[config.mk]
export PLATFORM = ihp-sg13g2
export DESIGN_NAME = bin_decode_scheduler
export DESIGN_NICKNAME = d
export VERILOG_FILES = /design/src/rtl/bin_decode_scheduler.sv
export SDC_FILE = /design/constraint.sdc
export NUM_CORES = 1
export LEC_CHECK = 0
export BUFFER_PORTS_ARGS = -buffer_cell sg13g2_buf_1
export CAP_MARGIN = 20
export CELL_PAD_IN_SITES_DETAIL_PLACEMENT = 0
export CELL_PAD_IN_SITES_GLOBAL_PLACEMENT = 1
export CORE_UTILIZATION = 40
export CTS_CLUSTER_DIAMETER = 200
export DETAILED_ROUTE_END_ITERATION = 10
export PLACE_DENSITY_LB_ADDON = 0.1
export SLEW_MARGIN = 20
export SYNTH_ARGS = -nofsm -noshare
export SYNTH_HDL_FRONTEND = slang
export SYNTH_SLANG_ARGS = --single-unit
[constraint.sdc]
create_clock -name clk -period 1.1 [get_ports clk]
set_clock_uncertainty 0.1 [all_clocks]
set_input_delay 0.11 -clock clk [delete_from_list [all_inputs] [get_ports clk]]
set_output_delay 0.11 -clock clk [all_outputs]
set_load 0.05 [all_outputs]
[src/rtl/bin_decode_scheduler.sv]
// Scheduler between the command/byte stream and the arithmetic decoder core.
// Optional stall counter port enabled by defining BDS_STALL_CNT_EN.
//
// state  | meaning
// -------+-----------------------------------------------------------
// S_IDLE | waiting for a command, cmd_ready high
// S_RUN  | stepping the core, stalls while a needed byte is missing
// S_DONE | one-cycle done pulse, then back to S_IDLE
module bin_decode_scheduler #(
  parameter int FIFO_DEPTH = 4,
  parameter int CNT_W      = 7
) (
  input  logic             clk,
  input  logic             reset,
  input  logic             cmd_valid,
  output logic             cmd_ready,
  input  logic             cmd_bypass,
  input  logic             cmd_dual,
  input  logic [CNT_W-1:0] cmd_nbins,
  input  logic             src_valid,
  output logic             src_ready,
  input  logic [7:0]       src_byte,
  output logic             dec_en,
  output logic             dec_bypass,
  output logic             dec_n_bin,
  output logic [7:0]       dec_byte,
  input  logic             dec_byte_req,
  input  logic [1:0]       dec_bin,
  output logic [1:0]       bin_out,
  output logic [1:0]       bin_num,
  output logic             busy,
  output logic             done,
`ifdef BDS_STALL_CNT_EN
  output logic [CNT_W-1:0] stall_count,
`endif
  output logic [CNT_W-1:0] cyc_count
);

  localparam int AW = (FIFO_DEPTH > 1) ? $clog2(FIFO_DEPTH) : 1;
  localparam int CW = AW + 1;

  typedef enum logic [1:0] {
    S_IDLE = 2'd0,
    S_RUN  = 2'd1,
    S_DONE = 2'd2
  } state_e;

  state_e           state_q, state_d;
  logic [CNT_W-1:0] rem_q, rem_d;
  logic             dual_q, dual_d;
  logic             bypass_q, bypass_d;
  logic [CNT_W-1:0] cyc_q, cyc_d;
  logic             noop_q, noop_d;
  logic [1:0]       bin_out_q, bin_out_d;
  logic [1:0]       bin_num_q, bin_num_d;

  logic [7:0]       mem_q [FIFO_DEPTH];
  logic [AW-1:0]    wr_ptr_q, wr_ptr_d;
  logic [AW-1:0]    rd_ptr_q, rd_ptr_d;
  logic [CW-1:0]    cnt_q, cnt_d;

  logic             run;
  logic             accept;
  logic             fifo_empty;
  logic             push;
  logic             pop;
  logic             step_two;
  logic [CNT_W-1:0] step;

  assign run        = (state_q == S_RUN);
  assign fifo_empty = (cnt_q == '0);
  assign src_ready  = (cnt_q < CW'(FIFO_DEPTH));
  assign cmd_ready  = (state_q == S_IDLE);
  assign accept     = cmd_valid & cmd_ready;
  assign step_two   = dual_q & (rem_q >= CNT_W'(2));
  assign step       = step_two ? CNT_W'(2) : CNT_W'(1);

  assign dec_en     = run & ~(dec_byte_req & fifo_empty);
  assign dec_n_bin  = run & step_two;
  assign dec_bypass = run & bypass_q;
  assign busy       = run;
  assign done       = (state_q == S_DONE) | noop_q;
  assign cyc_count  = cyc_q;
  assign bin_out    = bin_out_q;
  assign bin_num    = bin_num_q;

  // Push and pop share a cycle without freeing space early: src_ready uses cnt_q.
  assign push     = src_valid & src_ready;
  assign pop      = dec_en & dec_byte_req;
  assign dec_byte = fifo_empty ? 8'h00 : mem_q[rd_ptr_q];

  always_comb begin
    state_d  = state_q;
    rem_d    = rem_q;
    dual_d   = dual_q;
    bypass_d = bypass_q;
    cyc_d    = cyc_q;
    noop_d   = 1'b0;
    unique case (state_q)
      S_IDLE: begin
        if (accept) begin
          if (cmd_nbins == '0) begin
            noop_d = 1'b1;
          end else begin
            state_d  = S_RUN;
            rem_d    = cmd_nbins;
            dual_d   = cmd_dual;
            bypass_d = cmd_bypass;
            cyc_d    = '0;
          end
        end
      end
      S_RUN: begin
        if (cyc_q != '1) cyc_d = cyc_q + CNT_W'(1);
        if (dec_en) begin
          rem_d = rem_q - step;
          if (rem_q == step) state_d = S_DONE;
        end
      end
      S_DONE: state_d = S_IDLE;
      default: state_d = S_IDLE;
    endcase
  end

  always_comb begin
    bin_num_d = 2'd0;
    bin_out_d = bin_out_q;
    if (dec_en) begin
      bin_num_d = step_two ? 2'd2 : 2'd1;
      bin_out_d = dec_bin;
    end
  end

  always_comb begin
    wr_ptr_d = wr_ptr_q;
    rd_ptr_d = rd_ptr_q;
    cnt_d    = cnt_q;
    if (push) wr_ptr_d = wr_ptr_q + AW'(1);
    if (pop)  rd_ptr_d = rd_ptr_q + AW'(1);
    unique case ({push, pop})
      2'b10:   cnt_d = cnt_q + CW'(1);
      2'b01:   cnt_d = cnt_q - CW'(1);
      default: cnt_d = cnt_q;
    endcase
  end

  always_ff @(posedge clk or negedge reset) begin
    if (!reset) begin
      state_q   <= S_IDLE;
      rem_q     <= '0;
      dual_q    <= 1'b0;
      bypass_q  <= 1'b0;
      cyc_q     <= '0;
      noop_q    <= 1'b0;
      bin_out_q <= 2'd0;
      bin_num_q <= 2'd0;
    end else begin
      state_q   <= state_d;
      rem_q     <= rem_d;
      dual_q    <= dual_d;
      bypass_q  <= bypass_d;
      cyc_q     <= cyc_d;
      noop_q    <= noop_d;
      bin_out_q <= bin_out_d;
      bin_num_q <= bin_num_d;
    end
  end

  always_ff @(posedge clk or negedge reset) begin
    if (!reset) begin
      wr_ptr_q <= '0;
      rd_ptr_q <= '0;
      cnt_q    <= '0;
      for (int i = 0; i < FIFO_DEPTH; i++) mem_q[i] <= 8'h00;
    end else begin
      wr_ptr_q <= wr_ptr_d;
      rd_ptr_q <= rd_ptr_d;
      cnt_q    <= cnt_d;
      if (push) mem_q[wr_ptr_q] <= src_byte;
    end
  end

`ifdef BDS_STALL_CNT_EN
  logic [CNT_W-1:0] stall_q, stall_d;

  always_comb begin
    stall_d = stall_q;
    if (accept) begin
      stall_d = '0;
    end else if (run && !dec_en && stall_q != '1) begin
      stall_d = stall_q + CNT_W'(1);
    end
  end

  always_ff @(posedge clk or negedge reset) begin
    if (!reset) stall_q <= '0;
    else        stall_q <= stall_d;
  end

  assign stall_count = stall_q;
`endif

endmodule

* After elaboration in Yosys (flattened, before gate mapping)
Index checks and enable logic that the tools add are counted.
Operators by class: add/subtract/negate cells 6, $lt $le $gt $ge 5, equality and inequality tests 11, mux-type cells 27, bitwise logic cells 13, reduce and logical (&&, ||, !) cells 10
Operator list (count):
- 7-bit two-way mux | 6
- 32-bit bitwise mux | 1
- 8-bit two-way mux | 4
- 7-bit one-hot mux with 2 select lines | 2
- 8-bit binary-select mux with 2-bit select | 1
- 8-bit demux with 2-bit select | 1
- 2-bit two-way mux | 7
- 4-bit AND reduction | 3
- 1-bit bitwise AND | 8
- 7-bit by 1-bit adder with 7-bit output, second input constant | 1
- 7-bit by 2-bit equality test with 1-bit output | 1
- 7-bit by 2-bit >= comparator with 1-bit output, second input constant | 1
- 7-bit zero test | 1
- 7-bit inequality test, second input constant | 1
- 7-bit by 2-bit subtractor with 7-bit output | 1
- 3-bit >= comparator, second input constant | 2
- 2-bit by 1-bit inequality test with 1-bit output, second input constant | 3
- 2-bit inverter with 3-bit output | 2
- 3-bit one-hot mux with 2 select lines | 1
- 2-bit by 1-bit adder with 2-bit output, second input constant | 2
- 2-bit by 1-bit equality test with 1-bit output, second input constant | 2
- 2-bit equality test, second input constant | 2
- 2-bit inequality test, second input constant | 2
- 2-bit one-hot mux with 2 select lines | 1
- 12 further kinds | 16
Storage, ports and cells: bits in registers 62, bits of input ports 24, output and inout bits 26

* Longest topological paths before layout
Gate-level depths: netlist of run 1.
depth in word-level cells 7, gate-level depth with buffers 6, mapped depth without buffers 6

* Worst setup path before layout of run 1
OpenSTA, ideal clock, no wires.
path kind register to register, from register state_q[0], to register rem_q[4], arrival time 1.097 ns, required time 0.878 ns, path slack -0.219 ns, cell stages (with the launch flop) 7, period minus slack after synthesis 1.319 ns, path through dfrbpq_1 > nor2_1 > and2_1 > a21oi_2 > buf_8 > o21ai_1 > o21ai_1
Between the ends: word-level cells in the longest chain between the ends 4
Ends and longest elaborated chain:
- start, declared | RTL line 48 | state_e state_q, state_d;
- start signal, assigned | RTL line 158 | state_q <= state_d;
- 2-bit zero test * | RTL line 73 | assign cmd_ready = (state_q == S_IDLE);
- net cmd_ready | RTL line 16 | output logic cmd_ready,
- 1-bit bitwise AND | RTL line 74 | assign accept = cmd_valid & cmd_ready;
- 2-bit by 1-bit inequality test with 1-bit output (no line)
- 4-bit AND reduction (no line)
- end signal, assigned | RTL line 159 | rem_q <= rem_d;
- end, declared | RTL line 49 | logic [CNT_W-1:0] rem_q, rem_d;
Mark *: on every way through the listed nets, which the timed path passes. The rest lies on a longest branch. A chain may end at the register's enable or synchronous reset.

* Final worst setup path of run 1
from register rd_ptr_q[0], to output port dec_byte[2]
Between the ends: word-level cells in the longest chain between the ends 5
Ends and longest elaborated chain:
- start, declared | RTL line 59 | logic [AW-1:0] rd_ptr_q, rd_ptr_d;
- start signal, assigned | RTL line 177 | rd_ptr_q <= rd_ptr_d;
- 2-bit inverter with 3-bit output (not written as such) | RTL line 90 | assign dec_byte = fifo_empty ? 8'h00 : mem_q[rd_ptr_q];
- 8-bit binary-select mux with 2-bit select | RTL line 90
- 8-bit two-way mux (not written as such) (2 in series) | RTL line 90
- 8-bit two-way mux | RTL line 90
- end, declared | RTL line 26 | output logic [7:0] dec_byte,
Every way passes these cells. The select of a mux whose other input is x is not followed.

==> results.toml, run 1 <==
[pwr]
fin_total_pwr_mw = 12.4
p_leak_nw = 398
p_int_mw = 8.73
p_per_area_nw_per_um2 = 1550
pwr-share-seq = 0.402
combPwrFrac = 0.443
p_sw_mw = 3.68
peakVddDrop_v = 0.0211
switching_share = 0.297
p_clk_frac = 0.154

[timing]
finalSetupViolCount = 24
post-route-period-util = 1.14
layout_setup_ws_ns = -0.150
clock.fmax_mhz = 800
rsz0062_at_grt = "true"
slew_violations = 0
fanout_violations = 1
fin_crit_ns = 1.25
fin_hold_ws_ns = 0.0160
hold_viol = 0
maxSlewHeadroom = 0.896
worst_pin_slew_ns = 0.260

[critical_path]
crit_top_cell = "buf_8"
crit_path_top_delay_cell = "dfrbpq_2"
cp.arrival_ns = 1.04
cp_top_family = "flip-flops"
critPathCaptureType = "output pin"
cp_cell_sequence = "buf_8, mux4_1, nor2b_2, buf_8"
path_class = "reg2out"
timing.critical_path.buf_inv = 2
cp_max_fo = 4
start_kind = "flop"
required_ns = 0.89
cp_slowest_stage_delay_ns = 0.20

[detailed_routing]
drtIter0Drc = 121
avgRoutedWirePerCell_um = 25.3
drt_wl_total_mm = 11.0
antenna_left = 0
post-route-drc-count = 0
firstDrtPassIters = 4
vias_per_cell = 5.82
via_count = 2537

[grt]
top_usage_layer = "Metal2"
grt_pass1_wl_mm = 17.6
grt_usage = 0.0668
grt_max_degree = 17
metal4_usage = 0
use_metal3 = 0.106
grt_pass1_vias = 2726
grt_overflow = 0
antenna_found_initial = 0
metal2_usage = 0.169

[clock_network]
cts.clk_slew.worst_paths_ns = 0.03
cts-root-buf = "buf_4"
htree_levels = 4
cts_tree = "built"
cts_max_path_buffers = 2
numCtsBuffers = 17
clock_latency_ns = 0.33
cts.sinks = 62

[place]
io_buffer_count = 49
gp_congestion = 0.481
dp_hpwl_mm = 7.80

[floorplanning]
die_height_um = 152
io_pins = 50
dieArea_um2 = 23200
core_area_um2 = 13200
start_util = 0.415
nWellTaps = 0
rows = 30
die_w_um = 152

[logic_synthesis]
synth.distinct_cells = 35
synthFlopType = "dfrbpq_1"
synth.area.top_cells = "dfrbpq_1 (55%), mux2_1 (12%), mux4_1 (5.6%)"
synth_nets = 281
yosysSeqAreaShare = 0.553
synth-seq-cells = 62
yosysTopAreaCell = "dfrbpq_1"
yosysMostFrequentCell = "dfrbpq_1"
netlist_area_um2 = 5490
syn_inst = 257
ys_top_cells_by_count = "dfrbpq_1 (62), mux2_1 (37), o21ai_1 (29)"
yosysWarnings = 1
yosysTopAreaCellShare = 0.553
syn_avg_cell_area_um2 = 21.4

[status]
status = "finished with violations"
violations = "fanout limit, setup timing"

[final_layout]
antenna_cells = 0
fin_util = 0.604
nets = 447
syn_to_final_growth_pct = 45.4
drive_above_1_share = 0.300

[hold_path]
hp-class = "in2reg"

[flow_run]
maxCapViolCount = 0
-- cell families (layout without fill, tap and decap cells) --
group,Yosys count,in the layout,synth area share
flops,62,62,0.553
xor+xnor,8,8,0.0211
mux,45,45,0.178
simple gates,75,75,0.132
buf+inv,15,194,0.0208
compound gates,52,52,0.0951
-- path summary, 6_finish.rpt --
path / endpoint / start / cells after the start / slack (ns)
worst max-delay path: dec_byte[2] / rd_ptr_q[0]$_DFFE_PN0P_ / 4 / -0.15
worst min-delay path: wr_ptr_q[1]$_DFFE_PN0P_ / src_valid / 4 / 0.02
worst max register to register: mem_q[27]$_DFFE_PN0P_ / cnt_q[2]$_DFFE_PN0P_ / 7 / -0.04
worst min register to register: mem_q[14]$_DFFE_PN0P_ / mem_q[14]$_DFFE_PN0P_ / 1 / 0.22
max in group asynchronous: state_q[0]$_DFFE_PN0P_ / reset / 5 / 0.16
min in group asynchronous: mem_q[5]$_DFFE_PN0P_ / reset / 3 / 0.32
-- power by group through the flow --
stage	clock network, mW	logic, mW	registers (mW)
floorplan	0	2.78	5.19
global placement	0	4.63	5.00
detailed placement	0	4.64	5.01
CTS	1.95	5.13	5.00
global route	2.06	5.87	5.09
finish	1.92	5.50	4.99
-- stage by stage --
| step | std cells | setup slack, ns | setup TNS (ns) | instance area [um2] |
|---|---|---|---|---|
| global placement | 361 | -0.0660 | -0.317 | 6540 |
| finish | 436 | -0.150 | -1.74 | 7990 |
| global route | 436 | -0.217 | -3.53 | 7990 |
| CTS | 428 | -0.172 | -2.35 | 7660 |
| floorplan | 257 | -0.0450 | -0.380 | 5540 |
| detailed placement | 362 | -0.0536 | -0.398 | 6550 |
-- area by class of cell --
| class | instances | area [um2] |
|---|---|---|
| fill | 678 | 5240 |
| sequential | 62 | 3070 |
| multi-input combinational | 180 | 2430 |
| timing repair buffer | 154 | 1930 |
| clock buffer | 30 | 486 |
| inverter | 8 | 63.5 |
| clock inverter | 2 | 10.9 |
-- worst register-to-register path, delay by kind of cell (launching register included) --
family	cells	stage delay, ns
mux	1	0.15
flops	1	0.19
buf+inv	4	0.33
simple gates	2	0.25
-- flip-flops by register name, summed over array words and instances, names as in the netlist --
signal	flops
rd_ptr_q	2
wr_ptr_q	2
bin_num	2
mem_q	32
cyc_count	7
cnt_q	3
noop_q	1
bin_out	2
dual_q	1
bypass_q	1
state_q	2
rem_q	7
-- placed cells by master (no fill, tap or decap), types with 9 or more instances in the layout --
master	count
o21ai_1	29
dfrbpq_2	17
buf_1	88
dfrbpq_1	45
nor2_1	12
buf_2	26
mux2_1	37
nor2b_2	9
dlygate4sd3_1	22
buf_8	40
-- per-layer routing --
metal,vias up,wire [um],part of all wire
Metal1,1335,-,-
Metal2,1184,6100,0.55
Metal3,18,4860,0.44
Metal4,0,73,0.0066
Metal5,-,0,0
-- timing repair --
action / 4_1_cts / 5_1_grt
hold buffers: 22 / 0
setup buffers: 12 / 12
resized for setup: 33 / 49
endpoints found under the hold margin: 47 / 0
endpoints found under the setup margin: 23 / 55
pin swaps: 6 / 11
Note: power is estimated with default switching activity, not from simulation.
==> inputs of run 2 (changes only) <==
- CORE_ASPECT_RATIO: not set -> 0.5
- clock period: 1.1 -> 1 ns (I/O delays scaled with it)
==> run 2 against run 1 <==
The run still ends with fanout limit, setup timing unresolved. Combinational power is 23% higher. Utilization increased by 6.0 points. Critical path depth unchanged. Largest cell class unchanged. Highest routed layer unchanged.
==> results.toml, run 2 (synthesis results as in run 1) <==
[status]
status = "finished with violations"
violations = "fanout limit, setup timing"

[timing]
finalSetupViolCount = 40
slew_violations = 0
worst_pin_slew_ns = 0.224
hold_viol = 0
post-route-period-util = 1.23
fin_crit_ns = 1.23
maxSlewHeadroom = 0.911
layout_setup_ws_ns = -0.228
fin_hold_ws_ns = 0.0203
rsz0062_at_grt = "true"
fanout_violations = 1
clock.fmax_mhz = 814

[critical_path]
regToRegSetupSlack_ns = -0.14
crit_path_top_delay_cell = "mux4_1"
r2r-end = "rem_q[6]$_DFFE_PN0P_"
timing.critical_path.buf_inv = 2
required_ns = 0.80
worst-path-stages = 4
cp.arrival_ns = 1.03
cp_max_fo = 6
r2r_cells = 8
critPathCaptureType = "output pin"
cp_cell_sequence = "buf_8, mux4_1, nor2b_2, buf_8"
start_kind = "flop"
reg2reg_from = "cnt_q[2]$_DFFE_PN0P_"
cp_slowest_stage_delay_ns = 0.21
path_class = "reg2out"
crit_top_cell = "buf_8"
cp_top_family = "multiplexers"

[clock_network]
cts-root-buf = "buf_8"
numCtsBuffers = 17
clock_latency_ns = 0.29
htree_levels = 4
cts.sinks = 62
cts_tree = "built"
cts.clk_slew.worst_paths_ns = 0.03
cts_max_path_buffers = 2

[final_layout]
antenna_cells = 0
regMostFlops = "mem_q"
finish.instance_area_um2 = 8700
drive_above_1_share = 0.312
layout_common_cells = "buf_1 (109), dfrbpq_1 (48), buf_8 (39)"
layout_commonest_cell = "buf_1"
largest_reg_flops = 32
nets = 470
syn_to_final_growth_pct = 58.4

[place]
dpl-instance-area_um2 = 6820
dp_hpwl_mm = 8.15
io_buffer_count = 49
gp_congestion = 0.477

[grt]
grt_pass1_vias = 2821
grt_max_degree = 17
grt_usage = 0.0700
grt_pass1_wl_mm = 18.7
grt_overflow = 0
antenna_found_initial = 0

[floorplanning]
dieArea_um2 = 23700
die_height_um = 118
core_area_um2 = 13100
rows = 21
die_w_um = 201
start_util = 0.419
io_pins = 50
nWellTaps = 0

[detailed_routing]
route.metal3.wl_mm = 5.10
avgRoutedWirePerCell_um = 25.3
antenna_left = 0
vias_per_cell = 5.62
wl_metal2_mm = 6.35
drtIter0Drc = 93
wl_metal4_um = 158
via_count = 2579
post-route-drc-count = 0
firstDrtPassIters = 4
drt_wl_total_mm = 11.6

[pwr]
p_per_area_nw_per_um2 = 1810
p_leak_nw = 369
peakVddDrop_v = 0.0287

[hold_path]
hp-class = "in2async"

[flow_run]
maxCapViolCount = 0
## run 2: cell types whose count changed in the layout (fill, tap and decap cells not counted), moves of 3 or more
cell and delta:
nor2_2 +4, dfrbpq_2 -3, nor2_1 -4, buf_1 +21, buf_16 +16, a21oi_1 -3, dfrbpq_1 +3, dlygate4sd3_1 -6
a21oi_2 +3, buf_2 -8
## run 2: worst register-to-register path, stage by stage (launching register included)
cell      delay [ns]
dfrbpq_2        0.20
nor3_2          0.10
buf_2           0.10
a21oi_2         0.07
buf_2           0.09
a21oi_2         0.12
buf_8           0.12
o21ai_1         0.07
o21ai_1         0.05
## run 2: repair_timing
action                                  in CTS  in global routing
pin swaps                                   16                 22
endpoints found under the hold margin       40                  0
gates resized for setup                     66                 33
endpoints found under the setup margin      42                 45
hold buffers                                16                  0
setup buffers                               16                 15
## run 2: cell type report
type                    instances  area [um2]
flip-flops and latches         62        3060
fillers                       591        4410
clock buffers                  30         844
inverters                       8        56.2
clock inverters                 2        10.9
multi-input cells             180        2450
repair buffers                177        2270
## run 2: how the worst max path moves through the flow
stage                                   from                        to
CTS                  rd_ptr_q[0]$_DFFE_PN0P_               dec_byte[3]
global placement    cyc_count[3]$_DFFE_PN0P_  cyc_count[0]$_DFFE_PN0P_
global route         rd_ptr_q[0]$_DFFE_PN0P_               dec_byte[3]
floorplan           cyc_count[1]$_DFFE_PN0P_  cyc_count[0]$_DFFE_PN0P_
detailed placement              cmd_nbins[2]  cyc_count[0]$_DFFE_PN0P_
finish               rd_ptr_q[0]$_DFFE_PN0P_               dec_byte[3]
## run 2: per-layer routing
| metal | track usage | part of all wire | vias to the layer above |
|---|---|---|---|
| Metal1 | - | - | 1384 |
| Metal5 | 0 | 0 | - |
| Metal3 | 0.113 | 0.44 | 36 |
| Metal2 | 0.172 | 0.55 | 1159 |
| Metal4 | 0.000946 | 0.014 | 0 |
## run 2: power by group
group          internal [mW]  switching, mW
sequential              5.01          0.461
combinational           3.72           3.04
clock                   2.54          0.965
## run 2: per-stage QoR
stage | util | cells | worst slack (ns) | total power, mW | setup TNS, ns
after floorplan | - | 257 | -0.145 | 8.77 | -3.28
after global placement | 0.520 | 383 | -0.0922 | 10.9 | -0.985
after detailed placement | 0.520 | 383 | -0.108 | 10.9 | -1.28
after CTS | 0.642 | 447 | -0.242 | 15.4 | -3.20
after global routing | 0.664 | 459 | -0.279 | 16.4 | -7.10
final | 0.664 | 459 | -0.228 | 15.7 | -4.12
==> inputs of run 3 (changes only) <==
- CELL_PAD_IN_SITES_DETAIL_PLACEMENT: 0 -> 1
- CELL_PAD_IN_SITES_GLOBAL_PLACEMENT: 1 -> 2
- CORE_UTILIZATION: 40 -> 36
- RECOVER_POWER: not set -> 50
- SKIP_LAST_GASP: not set -> 1
==> run 3 against run 2 <==
The run still ends with fanout limit, setup timing unresolved. Largest cell class unchanged. Wire length grew 13%. Critical path depth unchanged. Non-clock buffer count rose by 6. Fmax grew 1.2%. Hold slack worse by 0.0060 ns. Die area rose by 8.4%. Global-route usage is 0.11 points lower. Largest power group unchanged.
==> results.toml, run 3 (synthesis results as in run 1) <==
[grt]
grt_usage = 0.0688
metal2_usage = 0.179
grt_max_degree = 17
grt_pass1_vias = 2870
grt_pass1_wl_mm = 19.7
top_usage_layer = "Metal2"
metal4_usage = 0
antenna_found_initial = 0
grt_overflow = 0
use_metal3 = 0.107

[pwr]
fin_total_pwr_mw = 15.9
p_per_area_nw_per_um2 = 1830
p_sw_mw = 4.57
pwr-share-seq = 0.345
p_leak_nw = 409
combPwrFrac = 0.435
p_clk_frac = 0.220
p_int_mw = 11.4
switching_share = 0.287
peakVddDrop_v = 0.0235

[clock_network]
cts_max_path_buffers = 2
clock_latency_ns = 0.29
cts.clk_slew.worst_paths_ns = 0.03
cts-root-buf = "buf_8"
cts.sinks = 62
cts_tree = "built"
numCtsBuffers = 17
htree_levels = 4

[detailed_routing]
firstDrtPassIters = 4
drtIter0Drc = 64
avgRoutedWirePerCell_um = 28.1
via_count = 2646
drt_wl_total_mm = 13.1
vias_per_cell = 5.69
post-route-drc-count = 0
antenna_left = 0

[timing]
fanout_violations = 1
maxSlewHeadroom = 0.903
finalSetupViolCount = 34
rsz0062_at_grt = "true"
hold_viol = 0
fin_crit_ns = 1.21
clock.fmax_mhz = 824
slew_violations = 0
worst_pin_slew_ns = 0.244
layout_setup_ws_ns = -0.214
post-route-period-util = 1.21

[place]
gp_congestion = 0.476
dp_hpwl_mm = 9.00
io_buffer_count = 49
preCtsSetupSlack_ns = -0.151

[floorplanning]
rows = 22
dieArea_um2 = 25700
nWellTaps = 0
die_w_um = 210
core_area_um2 = 14500
start_util = 0.379
die_height_um = 122
io_pins = 50

[critical_path]
crit_path_top_delay_cell = "dfrbpq_2"
reg2reg_from = "state_q[1]$_DFFE_PN0P_"
r2r-end = "rem_q[0]$_DFFE_PN0P_"
required_ns = 0.80
start_kind = "flop"
cp.arrival_ns = 1.01
regToRegSetupSlack_ns = -0.15
crit_top_cell = "buf_8"
cp_slowest_stage_delay_ns = 0.20
path_class = "reg2out"
cp_max_fo = 6
critPathCaptureType = "output pin"
cp_cell_sequence = "buf_8, mux4_1, nor2b_2, buf_8"
r2r_cells = 7
timing.critical_path.buf_inv = 2
cp_top_family = "flip-flops"

[hold_path]
hold_depth = 4
hp-class = "in2reg"
hold_start = "cmd_nbins[1]"
hold-path-endpoint = "noop_q$_DFF_PN0_"

[final_layout]
layout_common_cells = "buf_1 (120), dfrbpq_1 (49), mux2_1 (37)"
largest_reg_flops = 32
antenna_cells = 0
regMostFlops = "mem_q"
syn_to_final_growth_pct = 58.2
n_fill_cell = 867
drive_above_1_share = 0.273
nets = 476
layout_commonest_cell = "buf_1"

[status]
violations = "fanout limit, setup timing"
status = "finished with violations"

[flow_run]
maxCapViolCount = 0
run 3: final cells by class:
| type | instances | area, um2 | share of cell area |
|---|---|---|---|
| flip-flops and latches | 62 | 3060 | 0.352 |
| multi-input cells | 180 | 2410 | 0.277 |
| repair buffers | 183 | 2300 | 0.265 |
| clock buffers | 30 | 844 | 0.0971 |
| inverters | 8 | 63.5 | 0.00731 |
| clock inverters | 2 | 10.9 | 0.00125 |
run 3: metal layers:
layer   vias to the layer above  wire length, um  part of all wire
Metal5                        -                0                 0
Metal4                        0               87            0.0066
Metal3                       16             5560              0.43
Metal2                     1231             7440              0.57
Metal1                     1399                -                 -
run 3: power by group through the flow:
stage	registers (mW)	clock network (mW)	logic [mW]
3_3_place_gp	5.45	0	5.52
4_1_cts	5.49	3.56	6.47
6_report	5.49	3.50	6.94
3_5_place_dp	5.50	0	5.61
2_1_floorplan	5.71	0	3.06
5_1_grt	5.59	3.67	7.40
run 3: worst max-delay path by stage:
| stage | startpoint | endpoint | slack, ns | depth (start not counted) |
|---|---|---|---|---|
| floorplan | cyc_count[1]$_DFFE_PN0P_ | cyc_count[0]$_DFFE_PN0P_ | -0.15 | 4 |
| global placement | cmd_nbins[2] | cyc_count[0]$_DFFE_PN0P_ | -0.13 | 6 |
| detailed placement | cmd_nbins[2] | cyc_count[0]$_DFFE_PN0P_ | -0.15 | 6 |
| CTS | rd_ptr_q[0]$_DFFE_PN0P_ | dec_byte[1] | -0.24 | 4 |
| global route | rd_ptr_q[0]$_DFFE_PN0P_ | dec_byte[1] | -0.27 | 4 |
| finish | rd_ptr_q[0]$_DFFE_PN0P_ | dec_byte[1] | -0.21 | 4 |
run 3: worst min-delay path, stage by stage:
cell    delay, ns
buf_1        0.07
nor4_2       0.05
buf_1        0.06
and3_1       0.08
run 3: stage by stage:
step | hold slack, ns | area, um2 | util | instances | setup TNS [ns]
finish | 0.0144 | 8690 | 0.600 | 465 | -4.21
global route | 0.0125 | 8690 | 0.600 | 465 | -7.18
CTS | 0.00440 | 8400 | 0.580 | 447 | -3.40
detailed placement | 0.198 | 6840 | 0.472 | 382 | -1.82
global placement | 0.199 | 6840 | 0.472 | 382 | -1.26
floorplan | 0.0730 | 5550 | - | 257 | -3.28
run 3: timing repair:
| action | in CTS | in global routing |
|---|---|---|
| endpoints found under the hold margin | 39 | 0 |
| setup buffers | 19 | 21 |
| hold buffers | 15 | 0 |
| cloned | 0 | 0 |
| resized for setup | 60 | 27 |
| pin swaps | 15 | 13 |
| endpoints found under the setup margin | 51 | 74 |
